**src/rtl/add_serial_param.sv**
```systemverilog
// Digit-serial WIDTH-bit adder/subtractor, LSB first, DIGIT bits per clock.
// Define ADD_SERIAL_SAT_EN to saturate out on signed overflow.
module add_serial_param #(
    parameter int WIDTH = 8,
    parameter int DIGIT = 1
) (
    input  logic             clk,
    input  logic             rst_n,
    input  logic             en,
    input  logic             sub,
    input  logic [WIDTH-1:0] a,
    input  logic [WIDTH-1:0] b,
    output logic             busy,
    output logic             done,
    output logic [WIDTH-1:0] out,
    output logic             cout,
    output logic             ovf
);

    localparam int N  = WIDTH / DIGIT;
    localparam int CW = $clog2(N) + 1;

    typedef enum logic [1:0] {
        IDLE = 2'd0,
        ADD  = 2'd1,
        DONE = 2'd2
    } state_t;

    state_t state;
    state_t state_n;

    logic [WIDTH-1:0]       a_reg;
    logic [WIDTH-1:0]       b_reg;
    logic                   carry;
    logic [CW-1:0]          count;
    logic [DIGIT:0]         digit_sum;
    logic [DIGIT-1:0]       s;
    logic                   c;
    logic                   c_msb;
    logic                   ovf_raw;
    logic                   last;
    logic [WIDTH+DIGIT-1:0] out_cat;
    logic [WIDTH-1:0]       out_shift;
    logic [WIDTH-1:0]       out_last;

    assign digit_sum = {1'b0, a_reg[DIGIT-1:0]}
                     + {1'b0, b_reg[DIGIT-1:0]}
                     + {{DIGIT{1'b0}}, carry};
    assign s = digit_sum[DIGIT-1:0];
    assign c = digit_sum[DIGIT];

    // Ripple carry into the top bit of the digit, recovered from its sum bit.
    assign c_msb   = a_reg[DIGIT-1] ^ b_reg[DIGIT-1] ^ s[DIGIT-1];
    assign ovf_raw = c_msb ^ c;
    assign last    = (count == CW'(N - 1));

    assign out_cat   = {s, out};
    assign out_shift = out_cat[WIDTH+DIGIT-1:DIGIT];

`ifdef ADD_SERIAL_SAT_EN
    // On overflow the raw sign is wrong, so clamp toward the opposite sign.
    always_comb begin
        out_last = out_shift;
        if (ovf_raw) begin
            out_last = s[DIGIT-1] ? {1'b0, {(WIDTH-1){1'b1}}}
                                  : {1'b1, {(WIDTH-1){1'b0}}};
        end
    end
`else
    assign out_last = out_shift;
`endif

    always_comb begin
        state_n = state;
        unique case (state)
            IDLE:    if (en) state_n = ADD;
            ADD:     if (last) state_n = DONE;
            DONE:    state_n = IDLE;
            default: state_n = IDLE;
        endcase
    end

    always_ff @(posedge clk or negedge rst_n) begin
        if (!rst_n) begin
            state <= IDLE;
            busy  <= 1'b0;
            done  <= 1'b0;
        end else begin
            state <= state_n;
            busy  <= (state_n != IDLE);
            done  <= (state_n == DONE);
        end
    end

    always_ff @(posedge clk or negedge rst_n) begin
        if (!rst_n) begin
            a_reg <= '0;
            b_reg <= '0;
            carry <= 1'b0;
            count <= '0;
            out   <= '0;
            cout  <= 1'b0;
            ovf   <= 1'b0;
        end else begin
            unique case (state)
                IDLE: begin
                    if (en) begin
                        a_reg <= a;
                        b_reg <= sub ? ~b : b;
                        carry <= sub;
                        count <= '0;
                        out   <= '0;
                        cout  <= 1'b0;
                        ovf   <= 1'b0;
                    end
                end
                ADD: begin
                    a_reg <= a_reg >> DIGIT;
                    b_reg <= b_reg >> DIGIT;
                    carry <= c;
                    count <= count + CW'(1);
                    if (last) begin
                        out  <= out_last;
                        cout <= c;
                        ovf  <= ovf_raw;
                    end else begin
                        out <= out_shift;
                    end
                end
                default: begin
                end
            endcase
        end
    end

endmodule
```
**config.mk**
```make
export PLATFORM = asap7
export DESIGN_NAME = add_serial_param
export DESIGN_NICKNAME = d
export VERILOG_FILES = /design/src/rtl/add_serial_param.sv
export SDC_FILE = /design/constraint.sdc
export NUM_CORES = 1
export LEC_CHECK = 0
export BUFFER_PORTS_ARGS = -buffer_cell BUFx4_ASAP7_75t_R
export CAP_MARGIN = 5
export CORE_ASPECT_RATIO = 0.75
export CORE_MARGIN = 1
export CORE_UTILIZATION = 35
export CORNER = TC
export DETAILED_ROUTE_END_ITERATION = 16
export SLEW_MARGIN = 20
export SYNTH_ARGS = -nofsm -noshare
export SYNTH_HDL_FRONTEND = slang
export SYNTH_SLANG_ARGS = --single-unit
```
**constraint.sdc**
```tcl
# times in ps, capacitances in fF
create_clock -name clk -period 280 [get_ports clk]
set_clock_uncertainty 15 [all_clocks]
set_input_delay 56 -clock clk [delete_from_list [all_inputs] [get_ports clk]]
set_output_delay 56 -clock clk [all_outputs]
set_load 1 [all_outputs]
```
; Word level (Yosys, flattened, before mapping)
; Cells that the tools add are included.
[totals]
register_bits = 35
out_inout_bits = 12
[classes]
reduce_logical = 5
n_eq_ne = 5
add_sub_neg = 3
mux = 19
n_bitwise = 4
[ops]
columns = operator, n
row1 = $pmux 8 s2, 3
row2 = $mux 8, 4
row3 = $not 8->8, 1
row4 = $pmux 4 s2, 1
row5 = $pmux 1 s2, 3
row6 = $add 4x1->4 const B, 1
row7 = $eq 4x3->1 const B, 1
row8 = $mux 1, 4
row9 = $mux 2, 2
row10 = $mux 4, 1
row11 = $ne 2x2->1 const B, 2
row12 = $pmux 2 s2, 1
row13 = $reduce_bool 2->1, 2
row14 = $reduce_and 3->1, 1
row15 = $xor 1x1->1, 3
row16 = $add 1x1->2, 1
row17 = $add 2x1->2, 1
row18 = $eq 2x1->1 const B, 1
row19 = $eq 2x2->1 const B, 1
row20 = $logic_not 2->1, 1
row21 = $reduce_and 2->1, 1

; Depth between registers and ports, before layout
; Gate-level depths: netlist (run 1).
[logic_depth]
depth_word = 6
ltp_mapped = 6

; Worst setup path before layout (run 1)
; Ideal clock, no wire load.
[synth_path]
path_kind = reg2reg
startpoint = reg state[0]
endpoint = reg a_reg[1]
stages_incl_launch_ff = 6
synth_period_minus_slack_ps = 219.6
arrival_time_ps = 176.0
path_slack_ps = 60.4
setup_ps = 28.6
path_buffers = 1
cell_sequence = DFFASRHQNx1 > BUFx6f > NAND2x1 > NOR2x1 > AO21x1 > AOI22x1
[synth_via]
elab_chain_cells = 3
elab_cells_between_ends = 6
cone_classes = eq/ne: 2 / mux: 1 / reduce/logical: 3
[synth_rtl]
columns = element, line_no
row1 = start: declaration, 29  ; state_t state;
row2 = start signal: assignment, 89  ; state <= state_n;
row3 = $eq 2x1->1 / $logic_not 2->1 (equally long branches), 105  ; unique case (state)
row4 = $reduce_bool 2->1 (no source line) / $ne 2x2->1 (equally long branches), n/a
row5 = $reduce_and 2->1 (no source line), n/a
row6 = end signal: assignment, 118  ; a_reg <= a_reg >> DIGIT;
row7 = end: declaration, 32  ; logic [WIDTH-1:0] a_reg;
; Several ways; a longest one is shown, not always the timed one.
; A chain may end at the register's enable or synchronous reset.

; Worst setup path after layout (run 1)
[layout_path]
startpoint = reg state[0]
endpoint = reg a_reg[0]
; Same word-level chain as after synthesis.

==> metrics.md, run 1 <==
| Metric | Value |
|---|---|
| Result of the run | complete, no violations |
| Vias | between 1500 and 2000 |
| Floorplan die width | 11.7 um |
| Startpoint-to-endpoint class of the critical path | flip-flop to flip-flop |
| Port Buffer Count | 31 |
| CTS tree | done |
| PostCTS Resize Cnt | 0 |
| Cell area after synthesis | about 25 um2 |
| Setup repair after global routing missed its margin | false |
| Root buf cell | BUFx2_ASAP7_75t_R |
| Total power density per cell area | between 20000 and 25000 nW/um2 |
| Number of buffers created by CTS | 5 |
| Detailed Place HPWL | 314 um |
| Static leakage | approximately 20 nW |
| Highest clock rate | 3940 MHz |
| Final Max Slew Viols | 0 |
| Number of levels the H-tree was split into | 2 |
| Post-detailed-routing wire length | approximately 440 um |
| Standard-cell row count | 26 |
| Full die area | between 100 and 150 um2 |
| Worst-skew pair later-pin latency | around 53 ps |
| Worst slew margin relative to its limit | between 70 and 80% |
| Largest fanout on the critical path | 8 |
| Final weighted congestion in routability-driven placement | approximately 0.53 |
| Initial Utilization | 36.4% |
| Post-Route Setup TNS | 0 ps |
| Final worst path period need | approximately 250 ps |
| Detailed-router iteration count before antenna repair | 2 |
| Maximum number of pins on one net before global-route repair | 35 |
| Number of cells traversed by the worst register-to-register path | 4 |
| Kind of start point of the critical path | flip-flop |
| Transition time of the tightest slew-check pin | about 90 ps |
| Global router's overall resource usage | between 5 and 6% |
| Proportion of netlist area held by the largest area contributor | a little over half |
| CP delay by family, top | flip-flops |
| Post CTS Setup Buffer Count | 0 |
| Flip-flop and latch count after synthesis | 34 |
| Via count of the first global-routing pass | between 1500 and 2000 |
| Worst-path clk slew | approximately 33 ps |
| Peak supply drop | approximately 4.5 mV |
| Hold Crit Class | input port to async pin |
| ANT cells | 0 |
| Maximum capacitance violations | 0 |
| CP endpoint | a_reg[0]$_DFFE_PN0P_ |
| Worst EP required | 298 ps |
| Final critical-path share of the clock period | about 90% |
| End of the worst register-to-register path | a_reg[0]$_DFFE_PN0P_ |
| Leading cell types in the layout, fill and taps excluded | DFFASRHQNx1_ASAP7_75t_R, TIEHIx1_ASAP7_75t_R, BUFx4_ASAP7_75t_R, INVx1_ASAP7_75t_R, AO21x1_ASAP7_75t_R |
| Antenna violation net count after detailed routing | 0 |
| Worst R2R Setup Slack | 26 ps |
| Via density | approximately 6.2 |
| Cell with the biggest individual delay on the critical path | DFFASRHQNx1_ASAP7_75t_R |
| Path length in cells of the critical path | 4 |
| Largest cells by area after synthesis | DFFASRHQNx1_ASAP7_75t_R, XNOR2x2_ASAP7_75t_R, OA222x2_ASAP7_75t_R, AO32x1_ASAP7_75t_R, AOI22x1_ASAP7_75t_R |
| Count of non-filler cells in the finished layout | 267 |
| Number of nets at the end of the flow | around 240 |
| Buf/Inv on CP | 0 |
| Remaining design rule violation count | 0 |
| Die outline height | between 9 and 10 um |
| Maximum count of clock buffers along a single path | 2 |
| Remaining global-route overflow | 0 |
| RR Startpoint | state[0]$_DFF_PN0_ |
| DR iter-0 viols | 52 |
| Number of cells in the design after placement | between 200 and 300 |
| Share of cells above drive strength 1 | between 30% and 40% |
| Clock sinks | 34 |
| Syn_area_per_cell | approximately 0.17 um2 |
| Detailed-route wire length per cell | 1.65 um |
| Crit end category | flip-flop |
| Source of the critical timing path | state[0]$_DFF_PN0_ |
| Global-route wire length before repair | between 700 and 800 um |
| Synth cell types | 29 |
| Hold Violations, Final | 0 |
| I/O pin total | 32 |
| Post-synthesis cell count | approximately 150 |
| Area of the core region | approximately 67 um2 |
| Number of setup violations in the final report | 0 |
| Yosys warning total | 1 |
| Yosys top cell by area | DFFASRHQNx1_ASAP7_75t_R |
| Layout area overhead | 25.5% |
| CP Data Arrival Time | 271 ps |
| Register area share after synthesis | between 50% and 60% |
| Largest stage delay, worst path | between 90 and 100 ps |
| CP cell instances | NAND2x1 -> NOR2x1 -> AO21x1 -> AOI22x1 |
## report_power, final
part	total [mW]	internal, mW	switching [mW]	leakage, nW
clock	0.0836	0.0331	0.0506	0.733
combinational	0.297	0.156	0.141	13.5
sequential	0.257	0.217	0.0393	5.62
total	0.637	0.406	0.231	19.8
## worst min-delay path by stage
| stage | cells after the start | start | end |
|---|---|---|---|
| after floorplan | 0 | rst_n | a_reg[0]$_DFFE_PN0P_ |
| after global placement | 1 | a_reg[6]$_DFFE_PN0P_ | a_reg[6]$_DFFE_PN0P_ |
| after detailed placement | 1 | a_reg[1]$_DFFE_PN0P_ | a_reg[1]$_DFFE_PN0P_ |
| after CTS | 2 | rst_n | b_reg[3]$_DFFE_PN0P_ |
| after global routing | 2 | rst_n | b_reg[3]$_DFFE_PN0P_ |
| final | 2 | rst_n | b_reg[3]$_DFFE_PN0P_ |
## layout make-up
type	count	area, um2
tie	34	1.49
sequential	34	12.9
clock inverter	2	0.146
multi-input combinational	74	9.23
timing repair buffer	35	3.56
tap	52	1.52
inverter	30	1.47
clock buffer	6	0.539
fill	366	36.6
## worst reg2reg max path: stages (launching register included)
cell and delay, ps:
DFFASRHQNx1_ASAP7_75t_R 94, NAND2x1_ASAP7_75t_R 63, NOR2x1_ASAP7_75t_R 22, AO21x1_ASAP7_75t_R 26, AOI22x1_ASAP7_75t_R 15
## cell usage after synthesis
cell type	n
XNOR2x2_ASAP7_75t_R	9
OR3x1_ASAP7_75t_R	1
AOI21x1_ASAP7_75t_R	1
AND3x1_ASAP7_75t_R	2
NAND2x1_ASAP7_75t_R	2
OA222x2_ASAP7_75t_R	7
OR2x2_ASAP7_75t_R	1
XOR2x2_ASAP7_75t_R	1
DFFASRHQNx1_ASAP7_75t_R	34
BUFx3_ASAP7_75t_R	1
AND2x2_ASAP7_75t_R	3
AO22x1_ASAP7_75t_R	2
BUFx2_ASAP7_75t_R	4
AO21x2_ASAP7_75t_R	1
OAI22x1_ASAP7_75t_R	5
AO221x1_ASAP7_75t_R	2
FAx1_ASAP7_75t_R	1
NOR2x1_ASAP7_75t_R	8
BUFx12f_ASAP7_75t_R	1
BUFx6f_ASAP7_75t_R	2
INVx1_ASAP7_75t_R	20
TIEHIx1_ASAP7_75t_R	1
OA211x2_ASAP7_75t_R	1
INVx2_ASAP7_75t_R	9
INVx3_ASAP7_75t_R	1
AOI22x1_ASAP7_75t_R	7
AO21x1_ASAP7_75t_R	10
AO32x1_ASAP7_75t_R	9
NAND2x2_ASAP7_75t_R	1
## metrics by stage
| step | setup WS [ps] | utilization (%) | hold WS, ps | total power, mW | cell area (um2) |
|---|---|---|---|---|---|
| floorplan | 60.4 | - | 19.8 | 0.498 | 26.0 |
| CTS | 25.4 | 45.7 | 11.5 | 0.642 | 30.8 |
| finish | 26.4 | 45.7 | 11.0 | 0.637 | 30.8 |
| detailed placement | 26.7 | 44.6 | 42.2 | 0.561 | 30.1 |
| global route | 15.5 | 45.7 | 9.90 | 0.663 | 30.8 |
| global placement | 29.7 | 44.6 | 42.2 | 0.559 | 30.1 |
## per-layer routing
layer	up-vias	GRT usage, %	wire length, um
M3	91	9.03	197
M4	26	2.08	37
M2	942	12.4	182
M1	605	-	-
M7	-	0	0
M6	0	0	0
M5	0	2.44	23
## logic make-up (layout without fill, tap and decap cells)
kind of cell / Yosys count / in the layout / share of synthesized area (%)
compound gates: 45 / 45 / 23.6
simple gates: 18 / 18 / 6.65
flops: 34 / 34 / 52.5
buf+inv: 38 / 73 / 9.79
xor+xnor: 10 / 10 / 6.53
fa+ha+maj: 1 / 1 / 0.831
other cells: 1 / 34 / 0.178
## timing repair
| action | 4_1_cts | 5_1_grt |
|---|---|---|
| hold endpoints to repair | 27 | 0 |
| hold buffers | 1 | 0 |
| endpoints found under the setup margin | 0 | 0 |
(Power assumes the default switching activity.)
==> inputs of run 2 (changes only) <==
CORE_UTILIZATION = 56   (was 35)
PLACE_DENSITY = 0.81   (was default)
==> metrics.md, run 2 (synthesis results as in run 1) <==
| Metric | Value |
|---|---|
| Number of buffers created by CTS | 5 |
| Area of the core region | between 40 and 50 um2 |
| Detailed-router iteration count before antenna repair | 4 |
| Post-Route Setup TNS | 0 ps |
| ANT cells | 0 |
| Worst R2R Setup Slack | 26 ps |
| Worst-path clk slew | ~31 ps |
| Count of non-filler cells in the finished layout | 256 |
| Startpoint-to-endpoint class of the critical path | flip-flop to flip-flop |
| Result of the run | complete, no violations |
| Via density | about 6.5 |
| Worst-skew pair later-pin latency | between 50 and 60 ps |
| Number of nets at the end of the flow | about 240 |
| Full die area | between 70 and 80 um2 |
| Total power density per cell area | ~21000 nW/um2 |
| CTS tree | done |
| Vias | roughly 1700 |
| Detailed Place HPWL | approximately 330 um |
| Maximum capacitance violations | 0 |
| Final critical-path share of the clock period | between 90% and 100% |
| Worst EP required | just under 300 ps |
| Static leakage | ~20 nW |
| End of the worst register-to-register path | a_reg[5]$_DFFE_PN0P_ |
| Setup repair after global routing missed its margin | false |
| DR iter-0 viols | 32 |
| Transition time of the tightest slew-check pin | 86.4 ps |
| Remaining global-route overflow | 0 |
| Fill cells | roughly 210 |
| Leading cell types in the layout, fill and taps excluded | DFFASRHQNx1_ASAP7_75t_R, TIEHIx1_ASAP7_75t_R, BUFx4_ASAP7_75t_R, INVx1_ASAP7_75t_R, AO21x1_ASAP7_75t_R |
| Number of setup violations in the final report | 0 |
| Remaining design rule violation count | 0 |
| Hold Crit Class | input port to async pin |
| Final weighted congestion in routability-driven placement | about 0.53 |
| Initial Utilization | between 50 and 60% |
| I/O pin total | 32 |
| Hold Violations, Final | 0 |
| Die outline height | 7.74 um |
| Final Max Slew Viols | 0 |
| Standard-cell row count | 20 |
| Number of levels the H-tree was split into | 2 |
| Kind of start point of the critical path | flip-flop |
| Via count of the first global-routing pass | between 1500 and 2000 |
| Number of cells in the design after placement | between 200 and 250 |
| Number of cells traversed by the worst register-to-register path | 4 |
| Final worst path period need | between 200 and 300 ps |
| Layout area overhead | 24.7% |
| Detailed-route wire length per cell | roughly 1.7 um |
| Maximum count of clock buffers along a single path | 2 |
| Port Buffer Count | 31 |
| PostCTS Resize Cnt | 0 |
| CP Data Arrival Time | roughly 270 ps |
| Maximum number of pins on one net before global-route repair | 35 |
| Root buf cell | BUFx2_ASAP7_75t_R |
| Post-detailed-routing wire length | 443 um |
| Post CTS Setup Buffer Count | 0 |
| Global-route wire length before repair | between 700 and 800 um |
| Global router's overall resource usage | between 8 and 9% |
| Worst slew margin relative to its limit | 73.0% |
| Largest fanout on the critical path | 8 |
| RR Startpoint | state[0]$_DFF_PN0_ |
| Floorplan die width | between 9 and 10 um |
| Antenna violation net count after detailed routing | 0 |
| Crit end category | flip-flop |
| Highest clock rate | just under 4000 MHz |
| Peak supply drop | 6.35 mV |
| Clock sinks | 34 |
| Share of cells above drive strength 1 | between 30% and 40% |
## run 2: cell types whose count changed in the layout (fill, tap and decap cells not counted), sizes merged
cell / before / now
BUF: 41 / 44
INV: 32 / 30
## run 2: layer usage
layer | wire length, um | global-route usage, %
M2 | 156 | 17.8
M3 | 215 | 15.0
M4 | 46 | 3.28
M5 | 24 | 3.77
M6 | 0 | 0
M7 | 0 | 0
## run 2: what timing repair did
item	CTS	global route
endpoints found under the hold margin	17	0
setup endpoints to repair	0	0
hold buffers	1	0
## run 2: layout make-up
class	count	area (um2)	area share, %
clock buffer	8	0.816	2.66
inverter	30	1.47	4.80
sequential	34	12.9	42.1
tie	34	1.49	4.85
multi-input combinational	74	9.23	30.1
timing repair buffer	36	3.59	11.7
tap	40	1.17	3.81
## run 2: power breakdown
| part | internal (mW) | switching, mW |
|---|---|---|
| combinational | 0.156 | 0.144 |
| sequential | 0.217 | 0.0409 |
| clock | 0.0484 | 0.0475 |
| total | 0.422 | 0.233 |
## run 2: worst max-delay path by stage
stage	from	to	slack [ps]
after floorplan	state[0]$_DFF_PN0_	a_reg[1]$_DFFE_PN0P_	60
after global placement	state[0]$_DFF_PN0_	a_reg[5]$_DFFE_PN0P_	32
after detailed placement	state[0]$_DFF_PN0_	a_reg[5]$_DFFE_PN0P_	28
after CTS	state[0]$_DFF_PN0_	a_reg[5]$_DFFE_PN0P_	26
after global routing	state[0]$_DFF_PN0_	a_reg[5]$_DFFE_PN0P_	20
final	state[0]$_DFF_PN0_	a_reg[5]$_DFFE_PN0P_	26
## run 2: metrics by stage
stage	hold WS [ps]	util, %	area, um2	total power, mW	worst slack (ps)
2_1_floorplan	19.8	-	26.0	0.498	60.4
3_3_place_gp	41.7	72.4	29.8	0.552	31.5
3_5_place_dp	42.1	72.4	29.8	0.560	28.3
4_1_cts	13.9	74.5	30.6	0.654	25.7
5_1_grt	8.81	74.5	30.6	0.676	19.7
6_report	10.6	74.5	30.6	0.654	26.2
## run 2: worst max-delay path, cell delays in order (launching register included)
cell,delay [ps]
DFFASRHQNx1_ASAP7_75t_R,93
NAND2x1_ASAP7_75t_R,62
NOR2x1_ASAP7_75t_R,20
AO21x1_ASAP7_75t_R,28
AOI22x1_ASAP7_75t_R,15
==> inputs of run 3 (changes only) <==
ABC_AREA = 1   (was default)
PLACE_DENSITY = 0.8   (was 0.81)
TNS_END_PERCENT = 20   (was default)
==> metrics.md, run 3 <==
| Metric | Value |
|---|---|
| Detailed-route wire length per cell | roughly 1.6 um |
| Count of non-filler cells in the finished layout | ~270 |
| Number of buffers created by CTS | 5 |
| Post-Route Setup TNS | 0 ps |
| RR Startpoint | state[0]$_DFF_PN0_ |
| Standard-cell row count | 21 |
| Leading cell types in the layout, fill and taps excluded | DFFASRHQNx1_ASAP7_75t_R, TIEHIx1_ASAP7_75t_R, BUFx4_ASAP7_75t_R, INVx1_ASAP7_75t_R, NAND2x1_ASAP7_75t_R |
| Detailed Place HPWL | between 300 and 400 um |
| Post CTS Setup Buffer Count | 0 |
| DR iter-0 viols | 46 |
| Proportion of netlist area held by the largest area contributor | around 50% |
| Crit end category | output pin |
| Remaining design rule violation count | 0 |
| Static leakage | about 22 nW |
| Peak supply drop | around 7.0 mV |
| Antenna violation net count after detailed routing | 0 |
| Largest cells by area after synthesis | DFFASRHQNx1_ASAP7_75t_R, NAND2x1_ASAP7_75t_R, AOI22x1_ASAP7_75t_R, XOR2x2_ASAP7_75t_R, OAI21x1_ASAP7_75t_R |
| Total power density per cell area | slightly below 20000 nW/um2 |
| Clock sinks | 34 |
| Kind of start point of the critical path | flip-flop |
| Worst R2R Setup Slack | ~38 ps |
| Yosys top cell by area | DFFASRHQNx1_ASAP7_75t_R |
| Layout area overhead | 24.0% |
| Hold Crit Class | input port to flip-flop |
| Via density | a little under 6 |
| Min-Delay Startpoint | a[5] |
| Startpoint-to-endpoint class of the critical path | flip-flop to output pin |
| Via count of the first global-routing pass | 1604 |
| CP cell instances | INVx1 -> BUFx4 |
| Transition time of the tightest slew-check pin | between 80 and 90 ps |
| Die outline height | ~7.9 um |
| Hold Violations, Final | 0 |
| Number of nets at the end of the flow | approximately 250 |
| Source of the critical timing path | done$_DFF_PN0_ |
| Number of setup violations in the final report | 0 |
| Synth cell types | 29 |
| Register area share after synthesis | 50.0% |
| Final critical-path share of the clock period | roughly 93% |
| Yosys warning total | 1 |
| Share of cells above drive strength 1 | around 31% |
| Number of levels the H-tree was split into | 2 |
| CP Data Arrival Time | 191 ps |
| Syn_area_per_cell | roughly 0.16 um2 |
| Maximum capacitance violations | 0 |
| Full die area | 77.5 um2 |
| Worst slew margin relative to its limit | 74.1% |
| Most common flop cell mapped by yosys | DFFASRHQNx1_ASAP7_75t_R |
| Cell with the biggest individual delay on the critical path | DFFASRHQNx1_ASAP7_75t_R |
| Worst-path clk slew | roughly 31 ps |
| Remaining global-route overflow | 0 |
| Cell with the most instances after synthesis | DFFASRHQNx1_ASAP7_75t_R |
| Share of flip-flops with an asynchronous set or reset after synthesis | between 90% and 100% |
| Highest clock rate | approximately 3800 MHz |
| Global router's overall resource usage | 7.49% |
| Worst-skew pair later-pin latency | 50 ps |
| Post-detailed-routing wire length | approximately 430 um |
| Number of cells in the design after placement | 262 |
| Setup repair after global routing missed its margin | false |
| Root buf cell | BUFx2_ASAP7_75t_R |
| Initial Utilization | a little under 60% |
| CTS tree | done |
| Most frequent cells after synthesis | DFFASRHQNx1_ASAP7_75t_R, INVx1_ASAP7_75t_R, NAND2x1_ASAP7_75t_R |
| Flip-flop and latch count after synthesis | 34 |
| Cell area after synthesis | between 20 and 30 um2 |
| Largest fanout on the critical path | 4 |
| Largest stage delay, worst path | between 80 and 90 ps |
| Final weighted congestion in routability-driven placement | 0.506 |
| Maximum count of clock buffers along a single path | 2 |
| Post-synthesis cell count | 159 |
| Final worst path period need | around 260 ps |
| Vias | roughly 1600 |
| Final Max Slew Viols | 0 |
| Maximum number of pins on one net before global-route repair | 35 |
| Worst EP required | around 210 ps |
| Result of the run | complete, no violations |
| Floorplan die width | a little under 10 um |
| Port Buffer Count | 31 |
| Area of the core region | about 44 um2 |
| I/O pin total | 32 |
| Global-route wire length before repair | roughly 740 um |
| ANT cells | 0 |
| Detailed-router iteration count before antenna repair | 3 |
-- run 3: final timing paths --
path                                        endpoint  depth (start not counted)
worst max register to register  a_reg[1]$_DFFE_PN0P_                          5
worst max-delay path                            done                          2
min in group asynchronous           cout$_DFFE_PN0P_                          2
worst min register to register  b_reg[3]$_DFFE_PN0P_                          1
max in group asynchronous       a_reg[4]$_DFFE_PN0P_                          2
worst min-delay path            a_reg[5]$_DFFE_PN0P_                          3
-- run 3: layout make-up --
| class | count | area, um2 |
|---|---|---|
| Sequential cell | 34 | 12.9 |
| Fill cell | 225 | 12.1 |
| Multi-Input combinational cell | 86 | 10.5 |
| Timing Repair Buffer | 36 | 3.59 |
| Inverter | 31 | 1.50 |
| Tie cell | 34 | 1.49 |
| Tap cell | 42 | 1.22 |
| Clock buffer | 8 | 0.816 |
-- run 3: cell families after synthesis --
group	Yosys count	synth area share (%)
compound gates	38	19.2
xor+xnor	9	5.60
fa+ha+maj	1	0.791
buf+inv	38	9.21
flops	34	50.0
other cells	1	0.170
simple gates	38	15.0
-- run 3: critical path: cells and delay by family (launching register included) --
kind                   cells  cell delay [ps]
DFF                        1               83
buffers and inverters      2               57
-- run 3: per-layer routing --
layer / vias to the layer above / routed length, um / track usage, %
M1: 608 / - / -
M2: 892 / 162 / 16.9
M3: 81 / 211 / 15.2
M4: 28 / 33 / 2.29
M5: 0 / 21 / 2.49
M6: 0 / 0 / 0
M7: - / 0 / 0
-- run 3: power by group --
| part | switching, mW | internal (mW) | total [mW] |
|---|---|---|---|
| logic | 0.160 | 0.128 | 0.288 |
| clock network | 0.0460 | 0.0484 | 0.0945 |
| registers | 0.0374 | 0.200 | 0.237 |
| total | 0.243 | 0.376 | 0.619 |
-- run 3: timing repair --
item / CTS / global route
hold buffers: 0 / 1
resized for setup: 0 / 0
endpoints found under the hold margin: 0 / 12
-- run 3: metrics by stage --
step           util [%]  power, mW  setup slack (ps)  hold slack (ps)  area [um2]
2_1_floorplan         -      0.473              48.1             19.8        27.2
3_3_place_gp       70.5      0.525              44.8             40.7        31.1
3_5_place_dp       70.5      0.530              40.2             42.2        31.1
4_1_cts            72.4      0.622              16.0           0.0488        31.9
5_1_grt            72.6      0.643              11.1             6.88        32.0
6_report           72.6      0.619              18.4             11.0        32.0
